<file path="config.mk">
export PLATFORM = ihp-sg13g2
export DESIGN_NAME = clk_enable_scheduler
export DESIGN_NICKNAME = d
export VERILOG_FILES = /design/src/rtl/clk_enable_scheduler.sv
export SDC_FILE = /design/constraint.sdc
export NUM_CORES = 1
export LEC_CHECK = 0
export BUFFER_PORTS_ARGS = -buffer_cell sg13g2_buf_2
export CAP_MARGIN = 10
export CORE_MARGIN = 25
export CORE_UTILIZATION = 49
export CTS_CLUSTER_DIAMETER = 30
export DETAILED_ROUTE_END_ITERATION = 10
export HOLD_SLACK_MARGIN = 0.03
export PLACE_DENSITY = 0.67
export SLEW_MARGIN = 20
export SYNTH_ARGS = -nofsm -noshare
export SYNTH_HDL_FRONTEND = slang
export SYNTH_SLANG_ARGS = --single-unit
export TNS_END_PERCENT = 1
</file>
<file path="constraint.sdc">
create_clock -name clk_in -period 6.6 [get_ports clk_in]
set_clock_uncertainty 0.2 [all_clocks]
set_input_delay 0.99 -clock clk_in [delete_from_list [all_inputs] [get_ports clk_in]]
set_output_delay 0.99 -clock clk_in [all_outputs]
set_load 0.01 [all_outputs]
</file>
<file path="src/rtl/clk_enable_scheduler.sv">
// Per-channel clock-enable/phase generator with runtime divide ratios; outputs decode registered state only.
// Config on a running channel is held pending until its period boundary (cfg_ready low meanwhile); sync_req re-phases all channels.
module clk_enable_scheduler #(
  parameter int NUM_CH    = 4,
  parameter int DIV_W     = 16,
  parameter int RESET_DIV = 2,
  localparam int CH_W     = (NUM_CH > 1) ? $clog2(NUM_CH) : 1
) (
  input  logic              clk_in,
  input  logic              rst_n,
  input  logic              cfg_valid,
  output logic              cfg_ready,
  input  logic [CH_W-1:0]   cfg_ch,
  input  logic [DIV_W-1:0]  cfg_div,
  input  logic              cfg_en,
  output logic              cfg_err,
  input  logic              sync_req,
  output logic [NUM_CH-1:0] tick_out,
  output logic [NUM_CH-1:0] phase_out,
  output logic [NUM_CH-1:0] en_out
);

  logic [DIV_W-1:0]  r_cnt  [NUM_CH];
  logic [DIV_W-1:0]  r_div  [NUM_CH];
  logic [DIV_W-1:0]  r_pdiv [NUM_CH];
  logic [NUM_CH-1:0] r_en;
  logic [NUM_CH-1:0] r_pen;
  logic [NUM_CH-1:0] r_pend;
  logic              r_err;

  logic [NUM_CH-1:0] w_sel;
  logic [NUM_CH-1:0] w_wrap;
  logic [NUM_CH-1:0] w_phase;
  logic [NUM_CH-1:0] w_hit;
  logic [NUM_CH-1:0] w_apply_new;
  logic [NUM_CH-1:0] w_apply_pend;
  logic              w_xfer;
  logic              w_bad;

  // Out-of-range channel numbers select nothing, so they see ready=1 and are dropped.
  always_comb begin
    w_sel        = '0;
    w_wrap       = '0;
    w_phase      = '0;
    w_apply_new  = '0;
    w_apply_pend = '0;
    for (int i = 0; i < NUM_CH; i++) begin
      w_sel[i]   = (cfg_ch == CH_W'(i));
      w_wrap[i]  = r_en[i] && (r_cnt[i] == r_div[i] - DIV_W'(1));
      w_phase[i] = r_en[i] && (r_cnt[i] >= (r_div[i] >> 1));
    end
    w_hit = '0;
    for (int i = 0; i < NUM_CH; i++) begin
      w_hit[i]        = w_sel[i] && w_xfer && !w_bad;
      w_apply_new[i]  = w_hit[i] && (sync_req || !r_en[i] || w_wrap[i]);
      w_apply_pend[i] = r_pend[i] && (sync_req || w_wrap[i]);
    end
  end

  assign cfg_ready = ~|(w_sel & r_pend);
  assign w_xfer    = cfg_valid && cfg_ready;
  assign w_bad     = cfg_en && (cfg_div < DIV_W'(2));

  always_ff @(posedge clk_in or negedge rst_n) begin
    if (!rst_n) begin
      r_err  <= 1'b0;
      r_en   <= '0;
      r_pen  <= '0;
      r_pend <= '0;
      for (int i = 0; i < NUM_CH; i++) begin
        r_cnt[i]  <= '0;
        r_div[i]  <= DIV_W'(RESET_DIV);
        r_pdiv[i] <= DIV_W'(RESET_DIV);
      end
    end else begin
      r_err <= w_xfer && w_bad;
      for (int i = 0; i < NUM_CH; i++) begin
        if (sync_req || w_wrap[i] || !r_en[i])
          r_cnt[i] <= '0;
        else
          r_cnt[i] <= r_cnt[i] + DIV_W'(1);

        // A disable keeps the old ratio; cfg_div is meaningless when cfg_en is low.
        if (w_apply_new[i]) begin
          r_en[i] <= cfg_en;
          if (cfg_en)
            r_div[i] <= cfg_div;
        end else if (w_apply_pend[i]) begin
          r_en[i] <= r_pen[i];
          if (r_pen[i])
            r_div[i] <= r_pdiv[i];
        end

        if (w_apply_pend[i]) begin
          r_pend[i] <= 1'b0;
        end else if (w_hit[i] && !w_apply_new[i]) begin
          r_pend[i] <= 1'b1;
          r_pen[i]  <= cfg_en;
          r_pdiv[i] <= cfg_div;
        end
      end
    end
  end

  assign tick_out  = w_wrap;
  assign phase_out = w_phase;
  assign en_out    = r_en;
  assign cfg_err   = r_err;

endmodule

</file>
=== After elaboration in Yosys (flattened, before gate mapping) ===
Index checks and enable logic that the tools add are counted.

* Shift operators: 0
* Multiply operators: 0
* Equal/unequal tests: 11
* Add/subtract/negate cells: 8
* Order comparisons: 5
* Div/mod/pow operators: 0
* Mux-type cells: 33
* Reduce and logical (&&, ||, !) cells: 79
* Bitwise logic cells: 5

{| class="wikitable"
|+ Operators by type and width
! operator !! count
|-
| 2-to-1 mux 16 bit || 17
|-
| adder 16 x 1 -> 16 bit, second input constant || 4
|-
| equality test 16 bit || 4
|-
| >= comparator 16 x 15 -> 1 bit || 4
|-
| subtractor 16 x 1 -> 16 bit, second input constant || 4
|-
| logical AND 1 bit || 31
|-
| nonzero test 2 bit || 12
|-
| logical OR 1 bit || 16
|-
| less-than comparator 16 x 2 -> 1 bit, second input constant || 1
|-
| 2-to-1 mux 1 bit || 16
|-
| AND reduction 3 bit || 4
|-
| zero test 1 bit || 10
|-
| != test 2 bit, second input constant || 4
|-
| AND reduction 2 bit || 4
|-
| bitwise AND 4 bit || 1
|-
| equality test 2 bit, second input constant || 2
|-
| NOT 1 bit || 4
|-
| OR reduction 4 bit || 1
|-
| equality test 2 x 1 -> 1 bit, second input constant || 1
|-
| zero test 2 bit || 1
|}

* Memory bits (read-only): 0
* Logic and storage cells: 166
* Output and inout bits: 14
* Bits in registers: 205
* Input bits: 23
* Latch bits: 0
* RAM bits: 0
* Memories: 0

=== Longest topological paths before layout ===
Gate-level depths: netlist (run 1).

* Word-level depth: 12
* Depth in mapped cells: 14
* Gate-level depth less buffers: 9

=== Worst setup path after synthesis (run 1) ===
No wires, ideal clock.

* Kind: input port to flip-flop
* From: input cfg_ch[1]
* To: register r_div[6] (netlist bit)
* Library setup time: 0.122 ns
* Buffers on the path: 4
* Data required time: 6.278 ns
* Data arrival time: 2.504 ns
* Setup slack: 3.774 ns
* Stages: 12
* Path through: buf_2 mux4_1 nand2b_1 a21o_1 buf_1 nor3_1 nand2_1 or2_1 a22oi_1 buf_2 buf_2 mux2_1

* Longest elaborated chain between the ends: 10
* Elaborated cells on any way between the ends: 16
* Classes of those cells: eq/ne: 4; mux: 1; bitwise: 1; reduce/logical: 10

{| class="wikitable"
|+ Ends and longest elaborated chain
! element !! line !! source
|-
| from (decl) || 13 || <nowiki>input logic [CH_W-1:0] cfg_ch,</nowiki>
|-
| equality test 2 x 1 -> 1 bit, or another cell as far along || 48 || <nowiki>w_sel[i] = (cfg_ch == CH_W'(i));</nowiki>
|-
| bitwise AND 4 bit || 60 || <nowiki>assign cfg_ready = ~|(w_sel & r_pend);</nowiki>
|-
| OR reduction 4 bit || 60 ||
|-
| zero test 1 bit || 60 ||
|-
| logical AND 1 bit || 61 || <nowiki>assign w_xfer = cfg_valid && cfg_ready;</nowiki>
|-
| logical AND 1 bit * (2 in a row) || 54 || <nowiki>w_hit[i] = w_sel[i] && w_xfer && !w_bad;</nowiki>
|-
| logical AND 1 bit * || 55 || <nowiki>w_apply_new[i] = w_hit[i] && (sync_req || !r_en[i] || w_wrap[i]);</nowiki>
|-
| != test 2 bit (no line) / nonzero test 2 bit (equally long branches) || -- ||
|-
| AND reduction 3 bit (no line) || -- ||
|-
| to (signal, indexed assignment) || 72 || <nowiki>r_div[i] <= DIV_W'(RESET_DIV);</nowiki>
|-
| to (signal, indexed assignment) || 87 || <nowiki>r_div[i] <= cfg_div;</nowiki>
|-
| to (signal, indexed assignment) || 91 || <nowiki>r_div[i] <= r_pdiv[i];</nowiki>
|-
| to (decl) || 24 || <nowiki>logic [DIV_W-1:0] r_div [NUM_CH];</nowiki>
|}

Every way passes the cells marked *; elsewhere a longest branch is shown, timed or not.
A chain may end at the register's enable or synchronous reset.

=== Worst setup path in the final report (run 1) ===
* From: register r_div[0] (netlist bit)
* To: output tick_out[3]

* Longest elaborated chain between the ends: 3

{| class="wikitable"
|+ Ends and longest elaborated chain
! element !! line !! source
|-
| subtractor 16 x 1 -> 16 bit || 49 || <nowiki>w_wrap[i] = r_en[i] && (r_cnt[i] == r_div[i] - DIV_W'(1));</nowiki>
|-
| equality test 16 bit || 49 ||
|-
| logical AND 1 bit || 49 ||
|-
| to (decl) || 18 || <nowiki>output logic [NUM_CH-1:0] tick_out,</nowiki>
|}

Every way passes these cells.

==> out/qor.csv, run 1 <==
metric,value,unit
Slew @ Worst Pin,0.366,ns
Setup crit end kind,primary output,
cell leakage power,1460,nW
clock slew at reported path FFs,0.02,ns
All-Layer GR Usage,7.60,%
Reg2Reg Capture Point,r_pdiv[51]$_DFFE_PN0P_,
Overflow after GRT,0,
crit path kind,register to primary output,
Placeable Area,46600,sq um
"worst slack, placed",3.64,ns
CTS tree,done,
worst min path class,register to register,
Tcrit/Tclk final,48.5,%
worst reg2reg setup slack,4.06,ns
pwr dens,227,nW/um^2
antenna violations before repair,0,
top_reg_cell synth,dfrbpq_1,
Antenna Nets Post-Route,0,
post_cts resized,0,
failing checks,max-fanout violations,
"commonest non-fill, non-tap cell in the layout",dfrbpq_1,
first-pass iteration count of the detailed router,4,
startpoint types,register,
total clock sinks,205,
io pins,37,
total power,6.09,mW
Std-Cell Rows,57,
peak supply drop,4340,uV
# Taps,0,
R2R cell count,10,
Initial Util,49.4,%
RD Place Congestion,0.447,
Worst setup startpoint,r_div[0]$_DFFE_PN0P_,
first-pass GRT wire length,65400,um
Avg Inst Size Synth,16.8,sq um
Num CTS Buffers,76,
largest net degree at the start of global routing,17,
n_diodes,0,
Syn-to-layout area delta,16.1,%
post-synthesis sequential area ratio,43.5,%
Setup WS post-layout,3.40,ns
nets@finish,1459,
Post-route DRC,0,
# port buffers,36,
Die H,267,um
FILL cells,2379,
die width,267,um
fin crit period,3.20,ns
FF-to-FF Start,r_div[57]$_DFFE_PN0P_,
vias in the first global route,9745,
Max Cap Viol,0,
final setup TNS,0,ns
post-CTS setup buffer count,0,
"Hold-fix buffers, CTS",0,
Placed Cells incl. Taps,1358,
Worst slew margin,85.4,%
Critical Path RT,5.41,ns
share of cells above drive strength 1,10.2,%
Seq cells post-synth,205,
via count,9522,
post-synthesis instance area,23100,sq um
cells after synthesis,1369,
die area,71300,sq um
most frequent cells in the layout,"dfrbpq_1, mux2_1, nor2_1, buf_1, buf_16",
worst skew pair latency,0.38,ns
utilization after layout,57.4,%
crit path to,tick_out[3],
Clock Tree Buf Depth,3,
max-fanout violation count,1,
CTS H-Tree Depth,4,
Detailed Route WL,41200,um
mean routed wirelength per cell,27.9,um
Final Hold Viols,0,
number of DRC markers in iteration 0,569,
highest clock rate,0.313,GHz
HPWL Detailed,30400,um
Syn Nets,1392,
Non-Filler Instances,1474,
Final Max Slew Viols,0,
status,"finished, violations left",
RSZ-0062 raised after global routing,no,
YS warnings,1,
Worst Path Arrival,2.01,ns
crit path max fanout,7,
Final setup viols,0,
Via density,6.46,
Root Driver,buf_8,
library cells used by synthesis,37,
==> state kept, by name, summed over array words and instances (netlist names) <==
name	cells
r_cnt	64
r_div	64
r_pdiv	64
en_out	4
r_pen	4
r_pend	4
cfg_err	1
==> power by group <==
part	total, mW	internal [mW]	switching, mW
logic	1.08	0.590	0.495
registers	2.52	2.23	0.289
clock network	2.49	1.88	0.606
==> kinds of logic (layout without fill, tap and decap cells) <==
logic type             Yosys count  in the layout  share of synthesized area [%]
buffers and inverters          201            306                           7.17
multiplexers                   203            203                           16.1
flip-flops                     205            205                           43.5
XOR/XNOR                       111            111                           6.99
AO/OA/AOI/OAI                  159            159                           7.00
AND/OR/NAND/NOR                490            490                           19.2
==> per-stage QoR <==
| stage | instance area [sq um] | hold slack (ns) |
|---|---|---|
| floorplan | 23100 | 0.0626 |
| global placement | 22700 | 0.0749 |
| detailed placement | 22700 | 0.0819 |
| CTS | 26800 | 0.0872 |
| global route | 26800 | 0.102 |
| finish | 26800 | 0.0918 |
==> routing by layer <==
layer,vias up,routed length [um],global-route usage (%)
Metal5,-,38,0
Metal4,2,1590,0.131
Metal3,223,16900,11.4
Metal2,4315,22600,19.8
Metal1,4982,-,-
==> area by class of cell <==
| cell class | instances | area, sq um | area share [%] |
|---|---|---|---|
| Multi-Input combinational cell | 963 | 11400 | 42.4 |
| Clock buffer | 89 | 3860 | 14.4 |
| Clock inverter | 27 | 176 | 0.657 |
| Timing Repair Buffer | 129 | 1000 | 3.74 |
| Inverter | 61 | 332 | 1.24 |
| Sequential cell | 205 | 10000 | 37.5 |
==> cell usage after synthesis (16+ instances only) <==
cell type	count	area (sq um)
dfrbpq_1	205	10000
mux2_1	202	3670
nor2_1	129	936
buf_1	96	697
xnor2_1	75	1090
nand2_1	67	486
o21ai_1	65	590
inv_1	61	332
a21oi_1	51	463
nor2b_1	48	435
nand2b_1	47	426
nand3_1	42	381
xor2_1	36	523
nor3_1	33	299
nor4_1	23	250
a221oi_1	20	290
buf_2	20	181
and2_1	18	163
buf_4	16	232
nand4_1	16	174
==> worst max-delay path: stages (launching register included) <==
cell and delay, ns:
dfrbpq_1 0.23, nand2b_1 0.23, nor4_1 0.30, xnor2_1 0.11, nor2_1 0.09, nand4_1 0.18, nor4_1 0.32, buf_2 0.17
==> worst min path at each step <==
stage | startpoint | to | slack [ns] | cells after the start
detailed placement | r_pdiv[38]$_DFFE_PN0P_ | r_pdiv[38]$_DFFE_PN0P_ | 0.08 | 2
floorplan | r_pdiv[1]$_DFFE_PN1P_ | r_pdiv[1]$_DFFE_PN1P_ | 0.06 | 2
global route | r_pdiv[38]$_DFFE_PN0P_ | r_pdiv[38]$_DFFE_PN0P_ | 0.10 | 2
finish | r_pdiv[38]$_DFFE_PN0P_ | r_pdiv[38]$_DFFE_PN0P_ | 0.09 | 2
global placement | r_pdiv[1]$_DFFE_PN1P_ | r_pdiv[1]$_DFFE_PN1P_ | 0.07 | 2
CTS | r_pdiv[38]$_DFFE_PN0P_ | r_pdiv[38]$_DFFE_PN0P_ | 0.09 | 2
Power figures use the tool's default switching activity.
==> run 2: changes to the inputs <==
Clock period 6.6 ns to 3.3 ns, I/O delays scaled along.
==> out/qor.csv, run 2 (synthesis results as in run 1) <==
metric,value,unit,change
status,"finished, violations left",,unchanged
failing checks,max-fanout violations,,unchanged
Worst Path Arrival,1.99,ns,was 2.01 ns
# port buffers,36,,unchanged
crit path kind,register to primary output,,unchanged
utilization after layout,57.3,%,was 57.4%
Clk pwr share,40.8,%,about the same
io pins,37,,unchanged
post-route cell area,26700,sq um,was 26800 sq um
Final setup viols,0,,unchanged
Num CTS Buffers,76,,unchanged
first-pass iteration count of the detailed router,5,,was 4
mean routed wirelength per cell,28.2,um,was 27.9 um
cell leakage power,1460,nW,about the same
P_int,9.38,mW,was 4.70 mW
Die H,267,um,unchanged
Max Cap Viol,0,,unchanged
vias in the first global route,9678,,was 9745
RD Place Congestion,0.458,,was 0.447
"Hold-fix buffers, CTS",0,,unchanged
most frequent cells in the layout,"dfrbpq_1, mux2_1, nor2_1, buf_1, buf_16",,unchanged
largest net degree at the start of global routing,17,,unchanged
total power,12.2,mW,was 6.09 mW
Initial Util,49.4,%,unchanged
Clock Tree Buf Depth,3,,unchanged
total clock sinks,205,,unchanged
combinational share of power,18.0,%,was 17.8%
startpoint types,register,,unchanged
CTS tree,done,,unchanged
Overflow after GRT,0,,unchanged
die area,71300,sq um,unchanged
worst skew pair latency,0.39,ns,was 0.38 ns
switching share of power,22.9,%,was 22.8%
Std-Cell Rows,57,,unchanged
Syn-to-layout area delta,16.0,%,was 16.1%
number of DRC markers in iteration 0,575,,was 569
# Taps,0,,unchanged
FILL cells,2371,,was 2379
top flop regs,"r_cnt (64), r_div (64), r_pdiv (64)",,unchanged
n_diodes,0,,unchanged
final setup TNS,0,ns,unchanged
antenna violations before repair,0,,unchanged
nets@finish,1457,,was 1459
Detailed Route WL,41600,um,was 41200 um
post_cts resized,0,,unchanged
RSZ-0062 raised after global routing,no,,unchanged
max-fanout violation count,1,,unchanged
pwr dens,455,nW/um^2,was 227 nW/um^2
Slew @ Worst Pin,0.399,ns,was 0.366 ns
peak supply drop,33100,uV,was 4340 uV
first-pass GRT wire length,65000,um,was 65400 um
Critical Path RT,2.60,ns,was 5.41 ns
crit path max fanout,6,,was 7
Worst slew margin,84.1,%,was 85.4%
placed instance area,22700,sq um,about the same
net switching power,2.79,mW,was 1.39 mW
Root Driver,buf_8,,unchanged
HPWL Detailed,30600,um,was 30400 um
All-Layer GR Usage,7.57,%,was 7.60%
Via density,6.46,,about the same
post-CTS setup buffer count,0,,unchanged
Post-route DRC,0,,unchanged
highest clock rate,0.372,GHz,
Final Hold Viols,0,,unchanged
CTS H-Tree Depth,4,,unchanged
Tcrit/Tclk final,81.5,%,
share of cells above drive strength 1,10.5,%,was 10.2%
Placeable Area,46600,sq um,unchanged
clock slew at reported path FFs,0.02,ns,about the same
fin crit period,2.69,ns,
Final Max Slew Viols,0,,unchanged
via count,9510,,was 9522
worst min path class,register to register,,unchanged
Setup crit end kind,primary output,,unchanged
Antenna Nets Post-Route,0,,unchanged
die width,267,um,unchanged
"commonest non-fill, non-tap cell in the layout",dfrbpq_1,,unchanged
Seq pwr share,41.3,%,was 41.4%
-- run 2: cell types whose count changed in the layout (fill, tap and decap cells not counted) --
cell    delta
inv_2      +5
inv_1      -3
buf_1      -2
inv_4      -2
buf_16     -1
buf_8      +1
-- run 2: worst paths after layout --
check	startpoint	to	slack (ns)	cells past startpoint
setup / recovery	r_div[19]$_DFFE_PN0P_	tick_out[2]	0.61	7
max in group asynchronous	rst_n	r_cnt[63]$_DFF_PN0_	1.90	4
hold / removal	r_cnt[32]$_DFF_PN0_	r_cnt[32]$_DFF_PN0_	0.07	1
hold reg to reg	r_cnt[32]$_DFF_PN0_	r_cnt[32]$_DFF_PN0_	0.07	1
setup reg to reg	r_div[57]$_DFFE_PN0P_	r_pdiv[62]$_DFFE_PN0P_	0.69	10
min in group asynchronous	rst_n	r_div[6]$_DFFE_PN0P_	0.19	1
-- run 2: worst max-delay path, stage by stage (launching register included) --
cell and delay [ns]:
dfrbpq_1 0.23, or2_1 0.17, nor4_2 0.26, nand3_1 0.14, a221oi_1 0.21, nand4_1 0.20
nor3_2 0.24, buf_2 0.15
-- run 2: power groups by stage --
| stage | Sequential, mW | Clock [mW] | Combinational [mW] |
|---|---|---|---|
| floorplan | 4.69 | 0 | 2.10 |
| detailed placement | 5.04 | 0 | 2.15 |
| global route | 5.13 | 5.12 | 2.40 |
| CTS | 5.04 | 4.98 | 2.17 |
| finish | 5.03 | 4.96 | 2.19 |
| global placement | 5.03 | 0 | 2.10 |
-- run 2: per-layer routing --
metal | GRT usage, % | vias up | wire length [um]
Metal1 | - | 4981 | -
Metal4 | 0.346 | 0 | 1470
Metal3 | 11.4 | 180 | 17400
Metal5 | 0 | - | 0
Metal2 | 19.4 | 4349 | 22800
-- run 2: cell type report --
cell class	instances	area, sq um	area share, %
Inverter	61	332	1.24
Clock inverter	27	174	0.651
Sequential cell	205	10000	37.6
Multi-Input combinational cell	963	11400	42.5
Timing Repair Buffer	127	987	3.69
Clock buffer	89	3840	14.4
-- run 2: per-stage QoR --
| step | hold WS [ns] | instances | setup slack [ns] |
|---|---|---|---|
| after floorplan | 0.0626 | 1369 | 0.969 |
| after global placement | 0.0544 | 1356 | 0.770 |
| after detailed placement | 0.0587 | 1356 | 0.730 |
| after CTS | 0.0645 | 1472 | 0.584 |
| after global routing | 0.0660 | 1472 | 0.396 |
| final | 0.0655 | 1472 | 0.612 |
==> run 3: changes to the inputs <==
Settings changed: PLACE_DENSITY 0.67 to 0.69.
Clock period 3.3 ns to 2.39 ns, I/O delays scaled along.
==> out/qor.csv, run 3 (synthesis results as in run 1) <==
metric,value,unit,change
top flop regs,"r_cnt (64), r_div (64), r_pdiv (64)",,unchanged
"CP delay by family, top",simple AND/OR/NAND/NOR gates,,unchanged
Overflow after GRT,0,,unchanged
total power,15.7,mW,was 12.2 mW
pwr dens,590,nW/um^2,was 455 nW/um^2
"worst slack, placed",0.0552,ns,was 0.730 ns
crit path max fanout,6,,unchanged
RSZ-0062 raised after global routing,yes,,was no
clock slew at reported path FFs,0.02,ns,about the same
Post-route DRC,0,,unchanged
Tcrit/Tclk final,96.1,%,
vias in the first global route,9785,,was 9678
RD Place Congestion,0.475,,was 0.458
grt Metal4 use,0,%,was 0.346%
status,"finished, final reports clean",,"was finished, violations left"
Syn-to-layout area delta,15.3,%,was 16.0%
Final Max Slew Viols,0,,unchanged
Setup WS post-layout,0.0939,ns,was 0.612 ns
worst skew pair latency,0.33,ns,was 0.39 ns
largest net degree at the start of global routing,9,,was 17
net switching power,3.71,mW,was 2.79 mW
P_int,12.0,mW,was 9.38 mW
via count,9664,,was 9510
mean routed wirelength per cell,27.0,um,was 28.2 um
Non-Filler Instances,1518,,was 1472
Clock Tree Buf Depth,3,,unchanged
Placed Cells incl. Taps,1390,,was 1356
fin crit period,2.30,ns,
highest clock rate,0.436,GHz,
Fin Hold WS,0.0878,ns,was 0.0655 ns
post-route cell area,26600,sq um,was 26700 sq um
Worst Path Buf+Inv,1,,unchanged
total clock sinks,205,,unchanged
peak supply drop,7740,uV,was 33100 uV
CP cell instances,or2_1 -> nor4_2 -> nand3_1 -> a221oi_1 -> nand4_1 -> nor3_2 -> buf_2,,unchanged
combinational share of power,20.7,%,was 18.0%
Final setup viols,0,,unchanged
cell leakage power,1440,nW,was 1460 nW
die width,267,um,unchanged
Std-Cell Rows,57,,unchanged
most frequent cells in the layout,"mux2_1, dfrbpq_1, nor2_1, buf_1, xnor2_1",,"was dfrbpq_1, mux2_1, nor2_1, buf_1, buf_16"
placed instance area,23000,sq um,was 22700 sq um
Max Cap Viol,0,,unchanged
Critical Path RT,1.83,ns,was 2.60 ns
Antenna Nets Post-Route,0,,unchanged
utilization after layout,57.0,%,was 57.3%
busiest grt layer,Metal2,,unchanged
io pins,37,,unchanged
antenna violations before repair,0,,unchanged
Initial Util,49.4,%,unchanged
Seq pwr share,43.9,%,was 41.3%
startpoint types,register,,unchanged
Clk pwr share,35.4,%,was 40.8%
die area,71300,sq um,unchanged
worst min path class,register to register,,unchanged
share of cells above drive strength 1,13.2,%,was 10.5%
Setup crit end kind,primary output,,unchanged
"Slowest-stage cell, CP",nor4_2,,unchanged
Placeable Area,46600,sq um,unchanged
switching share of power,23.6,%,was 22.9%
nets@finish,1498,,was 1457
final setup TNS,0,ns,unchanged
Worst slew margin,88.2,%,was 84.1%
Root Driver,buf_8,,unchanged
Detailed Route WL,41000,um,was 41600 um
"commonest non-fill, non-tap cell in the layout",mux2_1,,was dfrbpq_1
max-fanout violation count,0,,was 1
Die H,267,um,unchanged
Metal3 usage,11.5,%,was 11.4%
# port buffers,36,,unchanged
CTS tree,done,,unchanged
first-pass iteration count of the detailed router,4,,was 5
HPWL Detailed,30600,um,about the same
Num CTS Buffers,65,,was 76
Via density,6.37,,was 6.46
number of DRC markers in iteration 0,543,,was 575
n_diodes,0,,unchanged
Slew @ Worst Pin,0.296,ns,was 0.399 ns
first-pass GRT wire length,64500,um,was 65000 um
max incr delay on CP,0.26,ns,about the same
GR Util Metal2,19.0,%,was 19.4%
Worst Path Arrival,1.74,ns,was 1.99 ns
CTS H-Tree Depth,3,,was 4
Final Hold Viols,0,,unchanged
crit path kind,register to primary output,,unchanged
# Taps,0,,unchanged
All-Layer GR Usage,7.43,%,was 7.57%
## run 3: changes by cell type in the layout (fill, tap and decap cells not counted), sizes merged
cell / previous run / this run
buf: 216 / 254
inv: 88 / 95
dlygate4sd3: 0 / 1
## run 3: worst paths after layout
check / from / end / slack, ns / cells past startpoint
worst min-delay path: r_pdiv[1]$_DFFE_PN1P_ / r_pdiv[1]$_DFFE_PN1P_ / 0.09 / 2
worst min register to register: r_pdiv[1]$_DFFE_PN1P_ / r_pdiv[1]$_DFFE_PN1P_ / 0.09 / 2
worst max-delay path: r_div[20]$_DFFE_PN0P_ / tick_out[2] / 0.09 / 7
worst max register to register: r_div[20]$_DFFE_PN0P_ / r_div[30]$_DFFE_PN0P_ / 0.12 / 11
max in group asynchronous: rst_n / r_cnt[4]$_DFF_PN0_ / 1.21 / 4
min in group asynchronous: rst_n / r_cnt[50]$_DFF_PN0_ / 0.10 / 1
## run 3: what timing repair did
item | 4_1_cts | 5_1_grt
endpoints found under the hold margin | 0 | 1
gates resized for setup | 1 | 33
setup buffers | 3 | 14
pin swaps | 3 | 17
endpoints found under the setup margin | 2 | 102
hold buffers | 0 | 1
## run 3: final cells by class
class / instances / area, sq um
clock buffer: 76 / 3030
sequential: 205 / 10100
clock inverter: 34 / 234
inverter: 61 / 332
fill: 2460 / 20000
multi-input combinational: 963 / 11400
timing repair buffer: 179 / 1510
## run 3: tightest hold or removal path, cell delays in order (launching register included)
cell and delay (ns):
dfrbpq_1 0.17, nand2_1 0.04, o21ai_1 0.04
## run 3: power groups by stage
stage	clock [mW]	sequential (mW)	combinational [mW]
floorplan	0	6.47	2.89
global placement	0	6.89	3.03
detailed placement	0	6.90	3.11
CTS	5.59	6.88	3.14
global route	5.75	7.02	3.57
finish	5.56	6.89	3.24
## run 3: routing by layer
| metal | vias to the layer above | wire (um) |
|---|---|---|
| Metal1 | 5080 | - |
| Metal2 | 4423 | 22900 |
| Metal3 | 159 | 17300 |
| Metal4 | 2 | 785 |
| Metal5 | - | 29 |
